$ cat config.mk
export PLATFORM = ihp-sg13g2
export DESIGN_NAME = serial_subtractor
export DESIGN_NICKNAME = d
export VERILOG_FILES = /design/src/rtl/serial_subtractor.sv
export SDC_FILE = /design/constraint.sdc
export NUM_CORES = 1
export LEC_CHECK = 0
export BUFFER_PORTS_ARGS = -buffer_cell sg13g2_buf_2
export CAP_MARGIN = 30
export CORE_AREA = 22 22 85 88
export DETAILED_ROUTE_END_ITERATION = 8
export DIE_AREA = 0 0 107 110
export PLACE_DENSITY_LB_ADDON = 0.1
export SETUP_SLACK_MARGIN = 0.2
export SYNTH_ARGS = -nofsm -noshare
export SYNTH_HDL_FRONTEND = slang
export SYNTH_SLANG_ARGS = --single-unit
$ cat constraint.sdc
create_clock -name clk -period 1.07 [get_ports clk]
set_clock_uncertainty 0.1 [all_clocks]
set_input_delay 0 -clock clk [delete_from_list [all_inputs] [get_ports clk]]
set_output_delay 0 -clock clk [all_outputs]
set_load 0.005 [all_outputs]
$ cat src/rtl/serial_subtractor.sv
// Bit-serial unsigned subtractor: D = A - B, one bit per clock, LSB first, start/busy/done handshake.
// Optional signed-overflow output V is enabled by defining SUB_OVERFLOW_EN.
module serial_subtractor #(
  parameter int WIDTH = 4
) (
  input  logic             clk,
  input  logic             rst_n,
  input  logic             start,
  input  logic [WIDTH-1:0] A,
  input  logic [WIDTH-1:0] B,
  output logic [WIDTH-1:0] D,
  output logic             Bout,
  output logic             busy,
  output logic             done
`ifdef SUB_OVERFLOW_EN
  ,
  output logic             V
`endif
);

  localparam int CW = $clog2(WIDTH + 1);

  typedef enum logic [1:0] {IDLE, RUN, DONE} state_t;

  state_t           state, state_n;
  logic [WIDTH-1:0] sa, sb, res, res_n;
  logic [CW-1:0]    cnt;
  logic             br, br_n, diff, bit_a, bit_b;
  logic             accept, last;
`ifdef SUB_OVERFLOW_EN
  logic             am, bm;
`endif

  // one full-subtractor step per RUN cycle; accept also fires in DONE for back-to-back ops
  always_comb begin
    state_n = state;
    bit_a   = sa[0];
    bit_b   = sb[0];
    diff    = bit_a ^ bit_b ^ br;
    br_n    = (~bit_a & bit_b) | (~(bit_a ^ bit_b) & br);
    res_n   = {diff, res[WIDTH-1:1]};
    accept  = start && (state != RUN);
    last    = (state == RUN) && (cnt == CW'(WIDTH - 1));
    unique case (state)
      IDLE:    state_n = accept ? RUN : IDLE;
      RUN:     state_n = last ? DONE : RUN;
      DONE:    state_n = accept ? RUN : IDLE;
      default: state_n = IDLE;
    endcase
  end

  always_ff @(posedge clk or negedge rst_n) begin
    if (!rst_n) begin
      state <= IDLE;
      sa    <= '0;
      sb    <= '0;
      res   <= '0;
      cnt   <= '0;
      br    <= 1'b0;
      D     <= '0;
      Bout  <= 1'b0;
      busy  <= 1'b0;
      done  <= 1'b0;
`ifdef SUB_OVERFLOW_EN
      am    <= 1'b0;
      bm    <= 1'b0;
      V     <= 1'b0;
`endif
    end else begin
      state <= state_n;
      done  <= 1'b0;
      if (accept) begin
        sa   <= A;
        sb   <= B;
        res  <= '0;
        cnt  <= '0;
        br   <= 1'b0;
        busy <= 1'b1;
`ifdef SUB_OVERFLOW_EN
        am   <= A[WIDTH-1];
        bm   <= B[WIDTH-1];
`endif
      end else if (state == RUN) begin
        sa  <= sa >> 1;
        sb  <= sb >> 1;
        res <= res_n;
        br  <= br_n;
        cnt <= cnt + CW'(1);
        // outputs only move on the completion edge, never showing partial bits
        if (last) begin
          D    <= res_n;
          Bout <= br_n;
          done <= 1'b1;
          busy <= 1'b0;
`ifdef SUB_OVERFLOW_EN
          V    <= (am != bm) && (res_n[WIDTH-1] != am);
`endif
        end
      end
    end
  end

endmodule

# After elaboration in Yosys (flattened, before gate mapping)

Index checks and enable logic that the tools add are counted.

Register bits after elaboration: 25
Input port bits: 11
Output and inout port bits: 7
Word-level logic and storage cells: 50

Add/sub/neg operators: 1
Equal/unequal tests: 4
Multiplexer cells: 19
Bitwise operators: 8
Reduce and logical (&&, ||, !) cells: 8

Operators by type and width:

| cell                  | number |
|---|---|
| $mux W4               | 6 |
| $mux W1               | 9 |
| $mux W3               | 2 |
| $pmux W2 S2           | 1 |
| $reduce_bool A2 Y1    | 2 |
| $add A3 B1 Y3 const B | 1 |
| $eq A3 B2 Y1 const B  | 1 |
| $not A1 Y1            | 3 |
| $reduce_and A3 Y1     | 1 |
| $and A1 B1 Y1         | 2 |
| $eq A2 B1 Y1 const B  | 1 |
| $eq A2 B2 Y1 const B  | 1 |
| $logic_and A1 B1 Y1   | 2 |
| $logic_not A2 Y1      | 1 |
| $mux W2               | 1 |
| $ne A2 B1 Y1 const B  | 1 |
| $reduce_and A2 Y1     | 1 |
| $reduce_or A2 Y1      | 1 |
| $xor A1 B1 Y1         | 2 |
| $or A1 B1 Y1          | 1 |

# Longest topological paths before layout

Gate-level depths: netlist of run 1.

Word-level depth: 6
Depth in mapped cells: 4
Depth with buffers taken out: 3

# Least setup slack after synthesis of run 1

OpenSTA, ideal clock, no wires.

Kind: reg2reg
Start: register, netlist name done
End: register Bout
Setup time: 0.122 ns
Data arrival time: 0.753 ns
Data required time: 0.848 ns
Path slack: 0.095 ns
Stages on the path, launching flop included: 5
Buffers on the path: 1
Clock period less this slack: 0.975 ns
Path through: dfrbpq_1 -> nand2b_2 -> buf_8 -> nor3_2 -> mux2_1

RTL lines:

| what                   | RTL line | source |
|---|---|---|
| end signal: assignment | 92       | `Bout <= br_n;` |
| end: declaration       | 12       | `output logic Bout,` |

==> results of run 1 <==
cells in the final DEF (no fill, tap or decap), types with 3 or more instances in the layout:
master / synthesis / final
dfrbpq_1: 23 / 17
dfrbpq_2: 0 / 6
and2_1: 6 / 6
buf_2: 0 / 24
mux2_1: 5 / 5
nand2_1: 16 / 15
buf_1: 4 / 14
a21oi_1: 10 / 10
dlygate4sd3_1: 0 / 10
buf_8: 1 / 4
inv_1: 2 / 3
o21ai_1: 14 / 14
path summary, 6_finish.rpt:
check	cells after the start	to
max	4	Bout
min	3	state[0]
max reg2reg	4	Bout
min reg2reg	2	sb[2]
max in group asynchronous	3	cnt[2]
min in group asynchronous	2	sa[0]
layout make-up:
| type | count | area [µm²] |
|---|---|---|
| fillers | 218 | 1630 |
| inverters | 2 | 10.9 |
| multi-input cells | 66 | 680 |
| flip-flops and latches | 23 | 1140 |
| repair buffers | 47 | 532 |
| clock inverters | 1 | 5.44 |
| clock buffers | 5 | 45.4 |
cell usage after synthesis:
cell,number
dfrbpq_1,23
nand2_1,16
o21ai_1,14
a21oi_1,10
and2_1,6
mux2_1,5
buf_1,4
inv_1,2
mux2_2,2
nand3_1,2
nor2b_1,2
xnor2_1,2
a21o_1,1
and3_1,1
buf_8,1
nand2_2,1
nand2b_2,1
nor2_1,1
nor3_2,1
xor2_1,1
report_power, final:
part | internal, mW | switching (mW)
registers | 1.68 | 0.144
logic | 0.587 | 0.403
clock network | 0.0964 | 0.175
metrics by stage:
step | hold slack [ns] | instance area, µm² | worst slack [ns] | util
floorplan | -0.00299 | 1860 | 0.0951 | -
global placement | 0.0753 | 2050 | 0.0247 | 0.507
detailed placement | 0.0777 | 2050 | 0.0323 | 0.507
CTS | 0.0142 | 2370 | 0.141 | 0.587
global route | 0.0242 | 2410 | 0.0917 | 0.597
finish | 0.00538 | 2410 | 0.147 | 0.597
critical path, delay by kind of cell, from the launching register on:
family / cells / cell delay [ns]
and+or+nand+nor: 2 / 0.23
DFF: 1 / 0.20
muxes: 1 / 0.15
buffers and inverters: 1 / 0.11
timing repair:
action                                  4_1_cts  5_1_grt
pin swaps                                     1        3
setup buffers                                 6        4
cloned                                        0        0
endpoints found under the hold margin        12        0
hold buffers                                 10        0
endpoints found under the setup margin       18       17
resized for setup                             8        5
kinds of logic (layout without fill, tap and decap cells):
group	count (synthesis)	in the layout	share of synthesized area
XOR/XNOR	3	3	0.0234
AND/OR/NAND/NOR	31	31	0.144
AO/OA/AOI/OAI	25	25	0.124
flip-flops	23	23	0.605
multiplexers	7	7	0.0701
buffers and inverters	7	55	0.0341
routing by layer:
layer   wire length (µm)  up-vias  global-route usage
Metal5                 0        -                   0
Metal2              1670      322              0.0980
Metal1                 -      437                   -
Metal3              1460        6              0.0682
Metal4                17        0                   0
sequential cells by signal (all words and copies together), names as in the netlist, 3 cells and up:
| register | cells |
|---|---|
| cnt | 3 |
| sb | 4 |
| res | 3 |
| sa | 4 |
| D | 4 |
==> flow_summary.json, run 1 <==
{
  "start_kind": "flop",
  "cap_violations": 0,
  "synth_cells": 96,
  "place.gp.congestion": 0.480,
  "cts_sinks": 23,
  "synth.area.top_cells": "dfrbpq_1, o21ai_1, nand2_1",
  "crit_slowest_cell": "dfrbpq_2",
  "netlist_area_um2": 1860,
  "synth_top_cell_by_area": "dfrbpq_1",
  "syn-num-nets": 107,
  "synth_seq_cells": 23,
  "drt-pass1-iter-count": 4,
  "grt_first_pass_wirelength_mm": 5.12,
  "max_freq_mhz": 1080,
  "rsz0062_at_grt": "true",
  "cp-startpoint": "done",
  "die_h_um": 110,
  "portBuffers": 17,
  "io_pins": 18,
  "drv_fanout": 0,
  "insertion_delay_ns": 0.20,
  "crit_required_ns": 1.05,
  "nets": 156,
  "syn_to_final_growth_pct": 29.4,
  "placed_cells": 118,
  "vias": 765,
  "path_clk_slew_ns": 0.07,
  "ys_seq_area_frac": 0.605,
  "hold_viol": 0,
  "numCtsBuffers": 5,
  "synthDistinctLibCells": 20,
  "yosys_warnings": 1,
  "vias_per_cell": 5.31,
  "cts_tree": "built",
  "clockBufferDepth": 2,
  "drc_errors": 0,
  "die_w_um": 107,
  "antenna_found_initial": 0,
  "cellLeakagePower_nw": 117,
  "drtIter0Drc": 24,
  "critical-path-max-stage-delay_ns": 0.20,
  "die-area_um2": 11800,
  "reg2reg_from": "done",
  "fin_tns_setup_ns": 0,
  "wire_per_inst_um": 21.8,
  "ir_worst_vdd_uv": 6940,
  "initial_core_util": 0.461,
  "grt_pass1_vias": 842,
  "drive_above_1_share": 0.285,
  "power_mw": 3.09,
  "avgSynthCellArea_um2": 19.4,
  "h-tree-depth": 2,
  "clock-root-buffer": "buf_2",
  "outcome": "complete, no violations",
  "crit_type": "flop to flop",
  "hold_class": "input pin to flop",
  "r2r_setup_slack_ns": 0.15,
  "rows": 17,
  "tapCellCount": 0,
  "period_needed_ns": 0.923,
  "ant_nets": 0,
  "period_share": 0.863,
  "relSlewSlack": 0.907,
  "totalWireLength_mm": 3.14,
  "endpoint_kind": "flop",
  "grt_max_degree": 9,
  "worst_pin_slew_ns": 0.233,
  "slew_violations": 0,
  "synth.top_cell.area_share": 0.605,
  "cp_cell_sequence": "nand2b_2 -> nor3_2 -> buf_8 -> mux2_1",
  "dpl.hpwl_mm": 2.23,
  "grt.total_usage": 0.0408,
  "crit_arrival_ns": 0.90,
  "fin_cells": 144,
  "powerDensity_nw_per_um2": 1280,
  "num_antenna_cells": 0,
  "setup_viol": 0,
  "grt_overflow": 0,
  "cp_max_fo": 6,
  "hp-start": "start",
  "core-area_um2": 4040
}
Note: power is estimated with default switching activity, not from simulation.
==> run 2, diff against run 1 <==
--- a/config.mk
+++ b/config.mk
@@ -7,9 +7,9 @@
 export LEC_CHECK = 0
 export BUFFER_PORTS_ARGS = -buffer_cell sg13g2_buf_2
 export CAP_MARGIN = 30
-export CORE_AREA = 22 22 85 88
+export CORE_AREA = 22 22 96 99
 export DETAILED_ROUTE_END_ITERATION = 8
-export DIE_AREA = 0 0 107 110
+export DIE_AREA = 0 0 118 121
 export PLACE_DENSITY_LB_ADDON = 0.1
 export SETUP_SLACK_MARGIN = 0.2
 export SYNTH_ARGS = -nofsm -noshare
==> run 2 against run 1 <==
First-iteration DRC count up 54%. Total power up 3.1%. Sequential share of layout area down 1.0 points. Global-route usage down 0.52 points. Non-clock buffer count unchanged. Die area up 21%. Clock power up 33%. Setup slack better by 0.036 ns. Combinational power about the same.
==> flow_summary.json, run 2 (synthesized netlist as in run 1, its figures left out) <==
{
  "outcome": "complete, no violations",
  "grt_overflow": 0,
  "portBuffers": 17,
  "hold_class": "input pin to flop",
  "syn_to_final_growth_pct": 32.3,
  "relSlewSlack": 0.916,
  "period_share": 0.829,
  "ant_nets": 0,
  "drtIter0Drc": 37,
  "cts_sinks": 23,
  "timing.hold.ws_ns": 0.0270,
  "grt.total_usage": 0.0356,
  "grt_first_pass_wirelength_mm": 5.37,
  "finalWorstSetupSlack_ns": 0.183,
  "final_common_cell": "buf_2",
  "fin_cells": 144,
  "placed_cells": 120,
  "drc_errors": 0,
  "grt_pass1_vias": 835,
  "clockBufferDepth": 2,
  "drv_fanout": 0,
  "tapCellCount": 0,
  "rsz0062_at_grt": "true",
  "start_kind": "flop",
  "endpoint_kind": "flop",
  "wire_per_inst_um": 22.8,
  "num-fill-cells": 339,
  "dpl.hpwl_mm": 2.29,
  "crit_required_ns": 1.04,
  "cts_tree": "built",
  "cp_max_fo": 6,
  "cap_violations": 0,
  "insertion_delay_ns": 0.19,
  "antenna_found_initial": 0,
  "hold_viol": 0,
  "setup_viol": 0,
  "die_w_um": 118,
  "stdcell_area_um2": 2470,
  "drt-pass1-iter-count": 3,
  "totalWireLength_mm": 3.28,
  "clock-root-buffer": "buf_4",
  "rows": 20,
  "preCtsSetupSlack_ns": 0.0881,
  "fin_tns_setup_ns": 0,
  "crit_arrival_ns": 0.86,
  "die_h_um": 121,
  "path_clk_slew_ns": 0.05,
  "power_mw": 3.18,
  "core-area_um2": 5590,
  "io_pins": 18,
  "ir_worst_vdd_uv": 6670,
  "slew_violations": 0,
  "drive_above_1_share": 0.299,
  "worst_pin_slew_ns": 0.211,
  "fin_util": 0.441,
  "h-tree-depth": 2,
  "period_needed_ns": 0.887,
  "vias": 804,
  "final_cell_mix": "buf_2, dfrbpq_1, nand2_1",
  "cellLeakagePower_nw": 211,
  "dpl_cell_area_um2": 2060,
  "initial_core_util": 0.333,
  "num_antenna_cells": 0,
  "numCtsBuffers": 5,
  "max_freq_mhz": 1130,
  "place.gp.congestion": 0.494,
  "crit_type": "flop to flop",
  "nets": 156,
  "powerDensity_nw_per_um2": 1290,
  "vias_per_cell": 5.58,
  "grt_max_degree": 9,
  "largest_registers": "D (4), sa (4), sb (4)",
  "die-area_um2": 14300
}
==> run 2: cell count changes in the layout (fill, tap and decap cells not counted), sizes merged <==
| cell | delta |
|---|---|
| dlygate4sd3 | +2 |
| buf | -2 |
==> run 2: where the power goes <==
part / switching (mW) / internal (mW)
Combinational: 0.396 / 0.592
Sequential: 0.144 / 1.69
Clock: 0.186 / 0.175
==> run 2: layer usage <==
layer,GRT usage,routed length (µm),part of all wire
Metal2,0.0895,1740,0.53
Metal3,0.0574,1530,0.47
Metal5,0,0,0
Metal4,0,15,0.0046
==> run 2: layout make-up <==
| cell class | instances | area (µm²) | area share |
|---|---|---|---|
| sequential | 23 | 1140 | 0.461 |
| multi-input combinational | 66 | 680 | 0.276 |
| timing repair buffer | 47 | 559 | 0.227 |
| clock buffer | 5 | 72.6 | 0.0294 |
| inverter | 2 | 10.9 | 0.00442 |
| clock inverter | 1 | 5.44 | 0.00221 |
==> run 2: path summary, 6_finish.rpt <==
check	startpoint	endpoint	slack, ns	cells after the start
max	cnt[0]	D[3]	0.18	4
min	start	busy	0.03	4
max reg2reg	cnt[0]	D[3]	0.18	4
min reg2reg	sa[1]	sa[0]	0.18	2
max in group asynchronous	rst_n	D[1]	0.29	3
min in group asynchronous	rst_n	sb[0]	0.30	2
==> run 2: critical path: stages (launching register included) <==
cell      delay (ns)
dfrbpq_2        0.21
nand2_2         0.08
nor3_2          0.13
buf_8           0.11
mux2_1          0.15
==> run 2: repair_timing <==
item                                   CTS  global route
cloned                                   0             0
pin swaps                                1             3
gates resized for setup                  8            11
setup buffers                            3             3
hold buffers                            12             0
setup endpoints to repair               15            15
endpoints found under the hold margin   12             0
